**src/rtl/timer_mc_pkg.sv**
```systemverilog
// Shared constants for the multi-channel timer: register offsets and bit positions in
// the control and status registers.
package timer_mc_pkg;

    localparam logic [1:0] TDR_OFS  = 2'd0;
    localparam logic [1:0] TCR_OFS  = 2'd1;
    localparam logic [1:0] TSR_OFS  = 2'd2;
    localparam logic [1:0] TCNT_OFS = 2'd3;

    localparam int unsigned TCR_W      = 10;
    localparam int unsigned TCR_CKS_LO = 0;
    localparam int unsigned TCR_CKS_HI = 2;
    localparam int unsigned TCR_EN     = 4;
    localparam int unsigned TCR_DN     = 5;
    localparam int unsigned TCR_ARL    = 6;
    localparam int unsigned TCR_LOAD   = 7;
    localparam int unsigned TCR_OVF_IE = 8;
    localparam int unsigned TCR_UDF_IE = 9;

    // Bit 3 has no function; it always reads 0.
    localparam logic [TCR_W-1:0] TCR_MASK = 10'h3F7;

    localparam int unsigned TSR_OVF = 0;
    localparam int unsigned TSR_UDF = 1;

endpackage

```
**src/rtl/timer_mc_ch.sv**
```systemverilog
// One timer channel: holds TDR/TCR/TSR/TCNT, performs load/count/reload and raises the
// channel's interrupt from its sticky flags.
module timer_mc_ch
    import timer_mc_pkg::*;
#(
    parameter int unsigned CNT_W = 16
) (
    input  logic             sys_clk,
    input  logic             sys_rst,
    input  logic [7:0]       tick,
    input  logic             wr_tdr,
    input  logic             wr_tcr,
    input  logic             wr_tsr,
    input  logic [31:0]      wdata,
    output logic [CNT_W-1:0] tdr,
    output logic [TCR_W-1:0] tcr,
    output logic [1:0]       tsr,
    output logic [CNT_W-1:0] tcnt,
    output logic             irq
);

    logic [CNT_W-1:0] tdr_q, tdr_d;
    logic [TCR_W-1:0] tcr_q, tcr_d;
    logic [1:0]       tsr_q, tsr_d;
    logic [CNT_W-1:0] tcnt_q, tcnt_d;
    logic             cnt_tick;
    logic             ovf_set, udf_set;
    logic [1:0]       tsr_clr;
    logic             unused_wdata;

    assign unused_wdata = ^wdata;

    always_comb begin
        tdr_d    = wr_tdr ? wdata[CNT_W-1:0] : tdr_q;
        tcr_d    = wr_tcr ? (wdata[TCR_W-1:0] & TCR_MASK) : tcr_q;
        tcnt_d   = tcnt_q;
        ovf_set  = 1'b0;
        udf_set  = 1'b0;
        cnt_tick = tcr_q[TCR_EN] & tick[tcr_q[TCR_CKS_HI:TCR_CKS_LO]];

        if (tcr_q[TCR_LOAD]) begin
            tcnt_d = tdr_q;
        end else if (cnt_tick && !tcr_q[TCR_DN]) begin
            if (&tcnt_q) begin
                tcnt_d  = tcr_q[TCR_ARL] ? tdr_q : '0;
                ovf_set = 1'b1;
            end else begin
                tcnt_d = tcnt_q + CNT_W'(1);
            end
        end else if (cnt_tick && tcr_q[TCR_DN]) begin
            if (tcnt_q == '0) begin
                tcnt_d  = tcr_q[TCR_ARL] ? tdr_q : '1;
                udf_set = 1'b1;
            end else begin
                tcnt_d = tcnt_q - CNT_W'(1);
            end
        end

        // A flag being set on the same edge as its W1C clear stays set.
        tsr_clr = wr_tsr ? wdata[1:0] : 2'b00;
        tsr_d   = (tsr_q & ~tsr_clr) | {udf_set, ovf_set};
    end

    always_ff @(posedge sys_clk or posedge sys_rst) begin
        if (sys_rst) begin
            tdr_q  <= '0;
            tcr_q  <= '0;
            tsr_q  <= '0;
            tcnt_q <= '0;
        end else begin
            tdr_q  <= tdr_d;
            tcr_q  <= tcr_d;
            tsr_q  <= tsr_d;
            tcnt_q <= tcnt_d;
        end
    end

    assign tdr  = tdr_q;
    assign tcr  = tcr_q;
    assign tsr  = tsr_q;
    assign tcnt = tcnt_q;
    assign irq  = (tsr_q[TSR_OVF] & tcr_q[TCR_OVF_IE]) | (tsr_q[TSR_UDF] & tcr_q[TCR_UDF_IE]);

endmodule

```
**src/rtl/timer_mc.sv**
```systemverilog
// Multi-channel APB timer: shared prescaler, APB decode and read mux around NUM_CH
// independent timer_mc_ch channels.
module timer_mc
    import timer_mc_pkg::*;
#(
    parameter int unsigned NUM_CH = 4,
    parameter int unsigned CNT_W  = 16
) (
    input  logic              sys_clk,
    input  logic              sys_rst,
    input  logic              psel,
    input  logic              penable,
    input  logic              pwrite,
    input  logic [7:0]        paddr,
    input  logic [31:0]       pwdata,
    output logic [31:0]       prdata,
    output logic              pready,
    output logic              pslverr,
    output logic [NUM_CH-1:0] irq,
    output logic              irq_any
);

    logic [7:0]  div_cnt_q;
    logic [7:0]  tick;
    logic [3:0]  ch_sel;
    logic [1:0]  ofs;
    logic        access;
    logic        ch_valid;
    logic [31:0] rd_mux;
    logic [31:0] ch_rdata [NUM_CH];
    logic        unused_paddr;

    assign unused_paddr = ^paddr[1:0];

    always_ff @(posedge sys_clk or posedge sys_rst) begin
        if (sys_rst) begin
            div_cnt_q <= '0;
        end else begin
            div_cnt_q <= div_cnt_q + 8'd1;
        end
    end

    for (genvar k = 0; k < 8; k++) begin : g_tick
        assign tick[k] = &div_cnt_q[k:0];
    end

    assign ch_sel   = paddr[7:4];
    assign ofs      = paddr[3:2];
    assign access   = psel & penable;
    assign ch_valid = 32'(ch_sel) < NUM_CH;

    for (genvar i = 0; i < NUM_CH; i++) begin : g_ch
        logic             wr_ch;
        logic [CNT_W-1:0] tdr, tcnt;
        logic [TCR_W-1:0] tcr;
        logic [1:0]       tsr;

        assign wr_ch = access & pwrite & (ch_sel == 4'(i));

        timer_mc_ch #(
            .CNT_W (CNT_W)
        ) u_ch (
            .sys_clk (sys_clk),
            .sys_rst (sys_rst),
            .tick    (tick),
            .wr_tdr  (wr_ch && ofs == TDR_OFS),
            .wr_tcr  (wr_ch && ofs == TCR_OFS),
            .wr_tsr  (wr_ch && ofs == TSR_OFS),
            .wdata   (pwdata),
            .tdr     (tdr),
            .tcr     (tcr),
            .tsr     (tsr),
            .tcnt    (tcnt),
            .irq     (irq[i])
        );

        assign ch_rdata[i] = (ofs == TDR_OFS) ? 32'(tdr) :
                             (ofs == TCR_OFS) ? 32'(tcr) :
                             (ofs == TSR_OFS) ? 32'(tsr) : 32'(tcnt);
    end

    always_comb begin
        rd_mux = '0;
        for (int i = 0; i < NUM_CH; i++) begin
            if (ch_sel == 4'(i)) begin
                rd_mux = ch_rdata[i];
            end
        end
    end

    assign prdata  = (access && !pwrite) ? rd_mux : '0;
    assign pready  = 1'b1;
    assign pslverr = access & ~ch_valid;
    assign irq_any = |irq;

endmodule

```
**config.mk**
```make
export PLATFORM = ihp-sg13g2
export DESIGN_NAME = timer_mc
export DESIGN_NICKNAME = d
export VERILOG_FILES = /design/src/rtl/timer_mc_pkg.sv /design/src/rtl/timer_mc_ch.sv /design/src/rtl/timer_mc.sv
export SDC_FILE = /design/constraint.sdc
export NUM_CORES = 1
export LEC_CHECK = 0
export BUFFER_PORTS_ARGS = -buffer_cell sg13g2_buf_2
export CORE_MARGIN = 20
export CORE_UTILIZATION = 30
export DETAILED_ROUTE_END_ITERATION = 12
export SLEW_MARGIN = 0
export SYNTH_ARGS = -nofsm -noshare
export SYNTH_HDL_FRONTEND = slang
export SYNTH_SLANG_ARGS = --single-unit
```
**constraint.sdc**
```tcl
create_clock -name sys_clk -period 8.95 [get_ports sys_clk]
set_input_delay 0 -clock sys_clk [delete_from_list [all_inputs] [get_ports sys_clk]]
set_output_delay 0 -clock sys_clk [all_outputs]
set_load 0.1 [all_outputs]
```
* Yosys cells after proc, flatten, opt, wreduce, memory -nomap -nowiden *
Cells that the tools add are included.

word-level totals
  ROM bits = 0
  bits of input ports = 45
  latch bits = 0
  bits in registers = 180
  memory bits (writable) = 0
  memories = 0

cells by class
  $lt $le $gt $ge = 5
  muxes and demuxes = 85
  bitwise operators = 36
  div/mod/pow operators = 0
  $add $sub $neg = 9
  shift-type cells = 0
  eq/ne operators = 5
  reduce and logical (&&, ||, !) cells = 48
  multiply operators = 0

operator list
  kind                                                count
  2-to-1 mux 16 bit                                   40
  2-to-1 mux 32 bit                                   5
  adder 16 x 1 -> 16 bit, second input constant       4
  logical NOT 16 bit                                  4
  AND reduction 16 bit                                4
  subtractor 16 x 1 -> 16 bit, second input constant  4
  2-to-1 mux 1 bit                                    32
  logical AND 1 bit                                   21
  AND 1 bit                                           19
  < comparator 3 x 4 -> 1 bit, second input constant  4
  binary-select mux 1 bit (select 3 bit)              4
  nonzero test 3 bit                                  4
  adder 8 x 1 -> 8 bit, second input constant         1
  AND 2 bit                                           4
  == test 4 x 2 -> 1 bit, second input constant       2
  2-to-1 mux 2 bit                                    4
  NOT 2 bit                                           4
  OR 2 bit                                            4
  AND reduction 8 bit                                 1
  AND reduction 7 bit                                 1
  AND reduction 6 bit                                 1
  logical NOT 1 bit                                   5
  AND reduction 5 bit                                 1
  == test 4 x 1 -> 1 bit, second input constant       1
  other kinds (11)                                    14

* Depth between registers and ports, before layout *
Gate-level depths: netlist of run 1.

  depth after elaboration = 9
  mapped depth = 15
  depth with buffers taken out = 8

* Hierarchy *
Synthesis of run 1 repeated with hierarchy kept, for this count alone.

unflattened totals
  cell total of the unflattened synthesis = 1607
  area total of the unflattened synthesis = 23572.2 um2

modules (own cells, without submodules)
  module       area an instance (um2)  cells an instance  times used
  timer_mc_ch  5069.0                  340                4
  timer_mc     3296.3                  247                1

* Least setup slack after synthesis of run 1 *
Ideal clock, no wire load.

  kind = register to register
  start = register div_cnt_q[1]
  end = register g_ch[1].u_ch.tcnt_q[9]
  arrival time = 1.680 ns
  slack = 7.151 ns
  library setup time = 0.119 ns
  buffers on the path = 6
  cell stages (with the launch flop) = 15
  data required time = 8.831 ns
  path through = dfrbpq_1 buf_8 and3_2 buf_8 and3_2 buf_8 nand3_1 buf_4 a221oi_1 buf_2 buf_16 mux2_2 nand2_1 mux2_1 a21o_1

between the ends
  cells in the longest elaborated chain, start to end = 7
  elaborated cells on any way between the ends = 15

ends and longest elaborated chain
  item                                         RTL line           source
  start: declaration                           timer_mc.sv:23     logic [7:0] div_cnt_q;
  start signal: assignment                     timer_mc.sv:39     div_cnt_q <= div_cnt_q + 8'd1;
  AND reduction 8 bit (tied with other cells)  timer_mc.sv:44     assign tick[k] = &div_cnt_q[k:0];
  binary-select mux 1 bit (select 3 bit) *     timer_mc_ch.sv:39  cnt_tick = tcr_q[TCR_EN] & tick[tcr_q[TCR_CKS_HI:TCR_CKS_LO]];
  2-to-1 mux 1 bit (not written as such) *     timer_mc_ch.sv:39
  AND 1 bit *                                  timer_mc_ch.sv:39
  logical AND 1 bit                            timer_mc_ch.sv:43  end else if (cnt_tick && !tcr_q[TCR_DN]) begin
  2-to-1 mux 16 bit                            timer_mc_ch.sv:43
  2-to-1 mux 16 bit                            timer_mc_ch.sv:41  if (tcr_q[TCR_LOAD]) begin
  end signal: assignment                       timer_mc_ch.sv:74  tcnt_q <= tcnt_d;
  end: declaration                             timer_mc_ch.sv:25  logic [CNT_W-1:0] tcnt_q, tcnt_d;

Mark *: on every way between the ends. The rest lies on a longest branch, timed or not. The select of a mux whose other input is x is not followed.
A chain may end at the register's enable or synchronous reset.

* Final worst setup path of run 1 *
Ends and elaborated chain as after synthesis.

==> run_results.csv, run 1 <==
group,metric,value,unit
run_status,status,"finished, violations left",
run_status,failed_checks,"fanout limit",
synthesis,synth.largest_area_cell,"dfrbpq_1",
sta,finClkSkew,6.424,ps
grt,grt_max_degree,17,
cts,clock_path_buffers,3,
cts,h-tree-depth,5,
synthesis,synth.area.top_cells,"dfrbpq_1, mux2_1, o21ai_1, nand2_1, buf_1",
die,die_h,327.4,microns
cts,cts.repair.resized,0,
power,vdd_drop_max,2.426,mV
min_path,hp-class,"input port to register",
synthesis,synth.most_common_cell,"o21ai_1",
setup_path,cp_common_cell,"and3_2",
routing,viasPerCell,7.416,
setup_path,slowest_delay,590,ps
routing,ant_nets,0,
layout,diodes,0,
die,core_area,81380,sq um
cts,clock_latency,290,ps
routing,firstDrtPassIters,5,
setup_path,cp-end-kind,"register",
grt,antenna_found_initial,0,
layout,stdcell_count,1754,
setup_path,worstPathMaxFanout,8,
power,total_leakage_power,3585,nW
job,cap_violations,0,
setup_path,reg2reg_slack,6340,ps
layout,syn2layout_area_growth,5.842,%
cts,hold_buffers,13,
synthesis,yosysWarnings,1,
setup_path,cpMaxStageDelayCell,"a221oi_1",
setup_path,worstReg2RegEnd,"g_ch[1].u_ch.tcnt[9]",
power,powerDensity,110.1,nW/um^2
setup_path,timing.rr.start,"div_cnt_q[1]",
sta,post-route-period-util,29.11,%
grt,grt_pass1_vias,12170,
power,pwr-share-clk,38.9,%
synthesis,yosys-top-cells-count,"o21ai_1, dfrbpq_1, nand2_1, buf_1, a21oi_1",
grt,grt_use_total,7.587,%
sta,rsz0062_at_grt,"no",
setup_path,crit_required,9120,ps
routing,vias,13010,
die,dieArea,107200,sq um
place,placed_cell_area,23730,sq um
cts,cts_root_buf,"buf_16",
grt,grt_overflow,0,
layout,n_fill_cell,5347,
sta,fmax,383.8,MHz
power,intPower,2.179,mW
sta,finalSetupViolations,0,
setup_path,cp.arrival,2780,ps
synthesis,synth_cells,1734,
sta,maxSlewHeadroom,72.59,%
die,row_count,75,
sta,drv_fanout,1,
place,gp_congestion,0.4918,
synthesis,ys_seq_area_share,35.58,%
setup_path,cp-start-kind,"register",
place,numPortBuffers,48,
cts,postCtsSetupRepairBufs,0,
sta,slew_viol_final,0,
cts,numCtsBuffers,49,
min_path,min-delay-start,"pwdata[9]",
sta,max_slew.worst_pin.slew,687.3,ps
power,swShare,24.40,%
die,start_util,30.46,%
grt,grt_pass1_wl,93.23,mm
die,pin_count,84,
synthesis,synth_top_area_share,35.58,%
layout,finalNetCount,1789,
cts,cts_sinks,180,
cts,clkTransAtPathRegs,20,ps
layout,finalInstanceArea,26230,sq um
sta,hold_viol,0,
setup_path,r2r_cells,9,
min_path,min_path_cells,2,
sta,fin_setup_tns,0,ps
synthesis,synth_cell_types,45,
routing,drt_iter0_markers,1034,
die,dieWidth,327.4,microns
sta,period_minus_slack,2605,ps
setup_path,path_class,"register to register",
synthesis,ys_ff_latch,180,
power,p_switching,0.7047,mW
routing,remaining_drc_errors,0,
min_path,min_to,"g_ch[1].u_ch.tdr[9]",
layout,drive_gt1_share,7.583,%
cts,cts_tree,"built",
power,seq_power_share,44.2,%
routing,wire_per_inst,36.02,microns
layout,post-route-util,32.24,%
setup_path,crit_chain,"and3_2, and3_2, nand3_1, a221oi_1, buf_1, mux2_2, nand2_1, mux2_1, a21o_1",
power,comb_power_share,16.9,%
place,hpwl,49.46,mm
synthesis,netlist_area,24780,sq um
synthesis,synth_top_flop_cell,"dfrbpq_1",
place,place_inst,1680,
die,tap-cell-count,0,
routing,wirelength,63.18,mm
synthesis,syn-mean-instance-area,14.29,sq um
[state kept, by name, summed over array words and instances (netlist names)]
register and cells:
g_ch.u_ch.tcr 36, div_cnt_q 8, g_ch.u_ch.tcnt 64, g_ch.u_ch.tsr 8, g_ch.u_ch.tdr 64
[worst max-delay path, delay by kind of cell (launching register included)]
| kind | cells | cell delay [ps] |
|---|---|---|
| AO/OA/AOI/OAI | 2 | 700 |
| buffers and inverters | 1 | 320 |
| flip-flops | 1 | 260 |
| multiplexers | 2 | 410 |
| AND/OR/NAND/NOR | 4 | 800 |
[per-stage QoR]
stage	total power, mW	hold WS (ps)	setup WS [ps]
6_report	2.887	31.02	6345
5_1_grt	2.971	11.07	6085
4_1_cts	2.871	0.3365	6335
3_5_place_dp	1.754	221.4	6327
3_3_place_gp	1.741	216.3	6351
2_1_floorplan	1.706	95.57	5685
[worst max-delay path by stage]
stage | depth (start not counted) | slack [ps] | start | end
after floorplan | 1 | 5690 | sys_rst | div_cnt_q[0]
after global placement | 9 | 6350 | div_cnt_q[1] | g_ch[1].u_ch.tcnt[9]
after detailed placement | 9 | 6330 | div_cnt_q[1] | g_ch[1].u_ch.tcnt[9]
after CTS | 9 | 6330 | div_cnt_q[1] | g_ch[1].u_ch.tcnt[9]
after global routing | 9 | 6090 | div_cnt_q[1] | g_ch[1].u_ch.tcnt[9]
final | 9 | 6340 | div_cnt_q[1] | g_ch[1].u_ch.tcnt[9]
[cell type report]
cell class | count | area (sq um) | area share, %
clock buffer | 49 | 2223 | 8.473
clock inverter | 12 | 65.32 | 0.2490
inverter | 67 | 366.5 | 1.397
multi-input combinational | 1216 | 12890 | 49.12
sequential | 180 | 8818 | 33.61
tie | 17 | 123.4 | 0.4703
timing repair buffer | 213 | 1751 | 6.675
[cells in the final DEF (no fill, tap or decap), types with 30 or more instances in the layout]
master    netlist  final
a21o_1         30     30
a21oi_1       115    115
a22oi_1        88     88
buf_1         174    152
buf_16          4     49
buf_2          47     48
dfrbpq_1      180    180
inv_1          66     78
mux2_1        109    109
nand2_1       175    175
nand2b_1       35     35
nand3_1        78     78
nor2_1         95     95
nor3_1         45     45
o21ai_1       182    182
[layer usage]
| metal | vias up | global-route usage (%) | wire length, microns |
|---|---|---|---|
| Metal1 | 6158 | - | - |
| Metal2 | 6193 | 18.90 | 31240 |
| Metal3 | 626 | 11.86 | 27510 |
| Metal4 | 30 | 0.3378 | 4203 |
| Metal5 | - | 0 | 229 |
[power by group through the flow]
stage	clock [mW]	sequential, mW	combinational (mW)
2_1_floorplan	0	1.22	0.483
3_3_place_gp	0	1.28	0.461
3_5_place_dp	0	1.28	0.472
4_1_cts	1.12	1.28	0.479
5_1_grt	1.15	1.29	0.532
6_report	1.12	1.28	0.488
[cell families (layout without fill, tap and decap cells)]
kind of cell	after synthesis	count (layout)	share of synthesized area [%]
xor gates and xnor gates	30	30	1.757
DFF	180	180	35.58
other	2	17	0.05857
buffers and inverters	336	341	12.37
and+or+nand+nor	622	622	22.77
AOI/OAI and AO/OA	442	442	17.84
muxes	122	122	9.613
Power figures use the tool's default switching activity.
==> run 2: changes to the inputs <==
- ABC_AREA: default -> 1
- clock period: 8.95 -> 2.5 ns (I/O delays scaled with it)
==> run 2 against run 1 <==
Compared with the run above: the run still ends with fanout limit unresolved; non-clock buffer count is 5 higher; combinational power increased to 4.9 times the previous value; wire length is 6.0% lower; critical path depth is 4 higher; largest power group unchanged.
==> run_results.csv, run 2 <==
group,metric,value,unit
run_status,status,"finished, violations left",
run_status,failed_checks,"fanout limit",
cts,h-tree-depth,5,
layout,n_fill_cell,4949,
routing,remaining_drc_errors,0,
routing,top_layer_used,"Metal5",
setup_path,timing.rr.start,"g_ch[3].u_ch.tcnt[0]",
grt,grt_pass1_wl,88.48,mm
power,total_leakage_power,3123,nW
cts,cts_tree,"built",
place,hpwl,47.24,mm
synthesis,synth.largest_area_cell,"dfrbpq_1",
cts,clock_path_buffers,3,
synthesis,ys_seq_area_share,39.15,%
layout,drive_gt1_share,6.861,%
grt,grt_max_degree,17,
setup_path,cp-start-kind,"register",
min_path,min_path_cells,5,
synthesis,synth-simple-area-share,26.26,%
grt,grt_use_total,7.760,%
synthesis,syn-mean-instance-area,12.51,sq um
die,pin_count,84,
sta,finalSetupViolations,0,
sta,slew_viol_final,0,
cts,cts_sinks,180,
routing,wl_metal3,26.07,mm
routing,ant_nets,0,
setup_path,startpoint,"g_ch[3].u_ch.tcnt[0]",
routing,vias,13210,
cts,cts_root_buf,"buf_8",
place,place_inst,1878,
routing,wirelength,59.36,mm
synthesis,yosys-top-cells-count,"nand2_1, o21ai_1, inv_1, dfrbpq_1, a21oi_1",
power,comb_power_share,22.9,%
synthesis,yosysWarnings,1,
min_path,hp-class,"input port to register",
layout,diodes,0,
synthesis,synth_mux_area_share,0.08056,%
die,dieWidth,314.0,microns
die,die_h,314.0,microns
die,tap-cell-count,0,
routing,wire_per_inst,30.39,microns
place,gp_congestion,0.5455,
place,numPortBuffers,48,
setup_path,worstReg2RegEnd,"g_ch[3].u_ch.tcnt[7]",
sta,post-route-period-util,91.90,%
die,core_area,73430,sq um
routing,metal2Wirelength,28.80,mm
power,seq_power_share,49.1,%
setup_path,r2r_cells,13,
job,cap_violations,0,
grt,antenna_found_initial,0,
power,p_switching,2.995,mW
synthesis,synth.area.top_cells,"dfrbpq_1, nand2_1, o21ai_1, a21oi_1, inv_1",
power,intPower,7.404,mW
grt,grt_overflow,0,
layout,post-route-util,33.71,%
routing,firstDrtPassIters,4,
synthesis,ys_ff_latch,180,
synthesis,synth_comb_area_leader,"simple AND/OR/NAND/NOR gates",
sta,period_minus_slack,2297,ps
grt,grt_pass1_vias,12150,
synthesis,netlist_area,22520,sq um
layout,final_cell_mix,"nand2_1, o21ai_1, inv_1, dfrbpq_1, a21oi_1",
setup_path,cpMaxStageDelayCell,"dfrbpq_1",
cts,clock_latency,380,ps
setup_path,worstPathMaxFanout,8,
die,start_util,30.67,%
setup_path,slowest_delay,300,ps
layout,mostFrequentLayoutCell,"nand2_1",
layout,syn2layout_area_growth,9.900,%
synthesis,synth_top_flop_cell,"dfrbpq_1",
setup_path,reg2reg_slack,200,ps
synthesis,synth_cells,1800,
setup_path,crit_required,2760,ps
setup_path,cp-end-kind,"register",
sta,drv_fanout,1,
cts,numCtsBuffers,49,
synthesis,synth_top_area_share,39.15,%
sta,hold_viol,0,
layout,finalNetCount,1988,
die,dieArea,98600,sq um
setup_path,path_class,"register to register",
sta,finClkSkew,5.711,ps
synthesis,synth.most_common_cell,"nand2_1",
sta,max_slew.worst_pin.slew,403.5,ps
layout,finalInstanceArea,24750,sq um
power,swShare,28.79,%
routing,dr_wl_metal4,4.455,mm
sta,maxSlewHeadroom,83.91,%
cts,clkTransAtPathRegs,30,ps
power,vdd_drop_max,8.029,mV
power,pwr-share-clk,27.9,%
layout,stdcell_count,1953,
setup_path,crit_path_end,"g_ch[3].u_ch.tcnt[7]",
place,placed_cell_area,22970,sq um
routing,drt_iter0_markers,915,
synthesis,synth-compound-area-share,21.56,%
power,powerDensity,420.2,nW/um^2
die,row_count,71,
sta,rsz0062_at_grt,"no",
sta,fin_setup_tns,0,ps
sta,fmax,435.3,MHz
synthesis,synth_cell_types,33,
synthesis,synth_xor_area_share,2.578,%
power,power,10.40,mW
setup_path,cp.arrival,2560,ps
setup_path,crit_chain,"nand3_1, nor3_2, nand4_1, nor3_2, nand4_1, nor2_2, nand2_2, nor3_2, buf_1, nand3_1, nand3_1, nand2b_1, nand2_1",
routing,viasPerCell,6.761,
[run 2: area by class of cell]
class	count	area, sq um	share of cell area (%)
flip-flops and latches	180	8818	35.62
repair buffers	218	1789	7.227
inverters	195	1071	4.325
clock buffers	49	1504	6.076
clock inverters	12	65.32	0.2639
tie cells	17	123.4	0.4984
multi-input cells	1282	11380	45.99
[run 2: repair_timing]
item,in CTS,in global routing
endpoints found under the hold margin,33,0
setup endpoints to repair,0,24
hold buffers,9,0
setup buffers,0,5
resized for setup,0,3
[run 2: worst min-delay path by stage]
stage                              startpoint              endpoint  slack [ps]
after floorplan                    pwdata[14]  g_ch[1].u_ch.tdr[14]         150
after global placement           div_cnt_q[2]          div_cnt_q[2]         270
after detailed placement  g_ch[0].u_ch.tdr[6]   g_ch[0].u_ch.tdr[6]         280
after CTS                              pwrite   g_ch[1].u_ch.tdr[2]           7
after global routing                pwdata[6]   g_ch[1].u_ch.tcr[6]          30
final                                  pwrite   g_ch[1].u_ch.tdr[2]          40
[run 2: routing by layer]
layer   vias to the layer above  global-route usage, %
Metal2                     6188                  19.24
Metal3                      621                  12.04
Metal1                     6386                      -
Metal5                        -                      0
Metal4                       10                 0.5586
[run 2: metrics by stage]
stage | hold WS (ps) | setup slack [ps]
floorplan | 152.1 | 696.7
global placement | 272.3 | 249.2
detailed placement | 282.3 | 192.7
CTS | 6.700 | 176.4
global route | 32.01 | 8.218
finish | 42.13 | 202.6
[run 2: kinds of logic (layout without fill, tap and decap cells)]
kind of cell | after synthesis | in the layout
compound gates | 501 | 501
xor+xnor | 40 | 40
buf+inv | 336 | 474
flops | 180 | 180
mux | 1 | 1
other cells | 2 | 17
simple gates | 740 | 740
[run 2: critical path: cells and delay by family, from the launching register on]
family                 cells  cell delay (ps)
DFF                        1              300
buffers and inverters      1              210
and+or+nand+nor           12             1680
[run 2: power by group through the flow]
stage               Sequential (mW)  Clock, mW  Combinational (mW)
CTS                            5.10       2.90                2.34
global placement               5.13          0                2.27
global route                   5.17       3.02                2.65
detailed placement             5.13          0                2.32
floorplan                      4.80          0                2.17
finish                         5.11       2.91                2.39
==> run 3: changes to the inputs <==
- BUFFER_PORTS_ARGS: -buffer_cell sg13g2_buf_2 -> -buffer_cell sg13g2_buf_4
==> run 3 against run 2 <==
Compared with the run above: the run still ends with fanout limit unresolved; largest cell class unchanged; combinational power hardly changed; first-iteration DRC count increased by 22%; non-clock buffer count up 4; largest power group unchanged; sequential power barely moved.
==> run_results.csv, run 3 (same netlist as run 2, synthesis figures left out) <==
group,metric,value,unit
setup_path,cp_common_cell,"nand3_1",
layout,finalNetCount,1992,
sta,slew_viol_final,0,
place,numPortBuffers,48,
die,die_h,314.0,microns
setup_path,cp.arrival,2530,ps
die,pin_count,84,
setup_path,cpMaxStageDelayCell,"dfrbpq_1",
setup_path,crit_path_end,"g_ch[0].u_ch.tcnt[11]",
grt,globalRoutemetal3Util,12.43,%
grt,grt-busiest-layer,"Metal2",
routing,remaining_drc_errors,0,
cts,cts_root_buf,"buf_8",
layout,syn2layout_area_growth,11.08,%
sta,maxSlewHeadroom,82.40,%
routing,ant_nets,0,
sta,fmax,441.2,MHz
grt,grt_overflow,0,
sta,hold_viol,0,
routing,drt_iter0_markers,1114,
setup_path,startpoint,"g_ch[0].u_ch.tcnt[1]",
layout,diodes,0,
run_status,failed_checks,"fanout limit",
power,total_leakage_power,3129,nW
cts,clock_path_buffers,3,
routing,firstDrtPassIters,5,
power,powerDensity,416.0,nW/um^2
die,dieArea,98600,sq um
cts,numCtsBuffers,49,
cts,cts_sinks,180,
sta,hold_slack,63.63,ps
die,tap-cell-count,0,
grt,grt_use_total,7.813,%
grt,grt_max_degree,17,
cts,clkTransAtPathRegs,30,ps
routing,metal2Wirelength,28.97,mm
min_path,hp-class,"input port to register",
run_status,status,"finished, violations left",
sta,finalSetupViolations,0,
setup_path,worstReg2RegEnd,"g_ch[0].u_ch.tcnt[11]",
die,core_area,73430,sq um
cts,cts_tree,"built",
layout,post-route-util,34.07,%
sta,drv_fanout,1,
die,start_util,30.67,%
setup_path,slowest_delay,260,ps
grt,grt_pass1_vias,12340,
routing,vias,13100,
routing,dr_wl_metal4,4.242,mm
setup_path,cp-start-kind,"register",
setup_path,crit_chain,"nand3_1, nor3_2, nand4_1, nor3_2, nand3_1, nor2_1, nand3_1, nor2_1, nand2_1, o21ai_1, nand3_1, nand2_1",
routing,wirelength,59.50,mm
setup_path,r2r_cells,12,
grt,antenna_found_initial,0,
layout,stdcell_count,1957,
sta,period_minus_slack,2267,ps
setup_path,reg2reg_slack,230,ps
place,gp_congestion,0.6022,
power,vdd_drop_max,26.92,mV
die,dieWidth,314.0,microns
sta,post-route-period-util,90.67,%
layout,drive_gt1_share,6.745,%
sta,rsz0062_at_grt,"no",
setup_path,worstPathMaxFanout,5,
job,cap_violations,0,
routing,viasPerCell,6.694,
grt,gr-usage-metal4,0.4114,%
setup_path,crit_required,2760,ps
grt,grt_pass1_wl,89.51,mm
routing,wire_per_inst,30.41,microns
cts,h-tree-depth,5,
die,row_count,71,
cts,clock_latency,380,ps
setup_path,timing.rr.start,"g_ch[0].u_ch.tcnt[1]",
place,place_inst,1881,
routing,wl_metal3,26.23,mm
grt,groute.layer.metal2.usage,19.12,%
sta,fin_setup_tns,0,ps
place,hpwl,46.84,mm
sta,max_slew.worst_pin.slew,441.3,ps
layout,mostFrequentLayoutCell,"nand2_1",
sta,finClkSkew,9.822,ps
layout,final_cell_mix,"nand2_1, o21ai_1, inv_1, dfrbpq_1, a21oi_1",
setup_path,path_class,"register to register",
setup_path,cp-end-kind,"register",
-- run 3: cell types whose count changed in the layout (fill, tap and decap cells not counted), sizes merged --
cell	change
buf	+4
-- run 3: through the flow --
stage	total power [mW]	cell area [sq um]	worst slack (ps)
floorplan	6.970	22630	696.7
global placement	7.395	23240	262.7
detailed placement	7.452	23240	182.5
CTS	10.36	24960	169.4
global route	10.87	25020	8.229
finish	10.41	25020	233.2
-- run 3: per-layer routing --
layer	share of wire, %	vias to the layer above
Metal4	7.1	12
Metal5	0.091	-
Metal2	49	6067
Metal1	-	6396
Metal3	44	626
-- run 3: worst max-delay path: cells and delay by family, from the launching register on --
| family | cells | cell delay [ps] |
|---|---|---|
| and+or+nand+nor | 11 | 1770 |
| AOI/OAI and AO/OA | 1 | 120 |
| DFF | 1 | 260 |
-- run 3: report_power, final --
group          internal (mW)  total, mW  switching [mW]
clock network           1.92       2.92            1.00
registers               4.57       5.10           0.531
logic                  0.929       2.39            1.46
-- run 3: repair_timing --
action,in CTS,in global routing
setup endpoints to repair,0,40
gates resized for setup,0,3
setup buffers,0,6
hold buffers,9,0
endpoints found under the hold margin,31,0
-- run 3: area by class of cell --
type / count / area (sq um)
Fill cell: 4868 / 48410
Multi-Input combinational cell: 1282 / 11380
Tie cell: 17 / 123.4
Timing Repair Buffer: 222 / 2056
Inverter: 195 / 1071
Sequential cell: 180 / 8818
Clock inverter: 12 / 65.32
Clock buffer: 49 / 1504
-- run 3: how the worst min path moves through the flow --
stage | slack, ps | startpoint | end | cells past startpoint
6_report | 60 | pwdata[8] | g_ch[2].u_ch.tcr[8] | 3
4_1_cts | 20 | paddr[2] | g_ch[3].u_ch.tsr[0] | 5
3_5_place_dp | 280 | div_cnt_q[2] | div_cnt_q[2] | 2
3_3_place_gp | 270 | div_cnt_q[6] | div_cnt_q[6] | 1
5_1_grt | 50 | pwdata[8] | g_ch[2].u_ch.tdr[8] | 3
2_1_floorplan | 150 | pwdata[14] | g_ch[1].u_ch.tdr[14] | 2
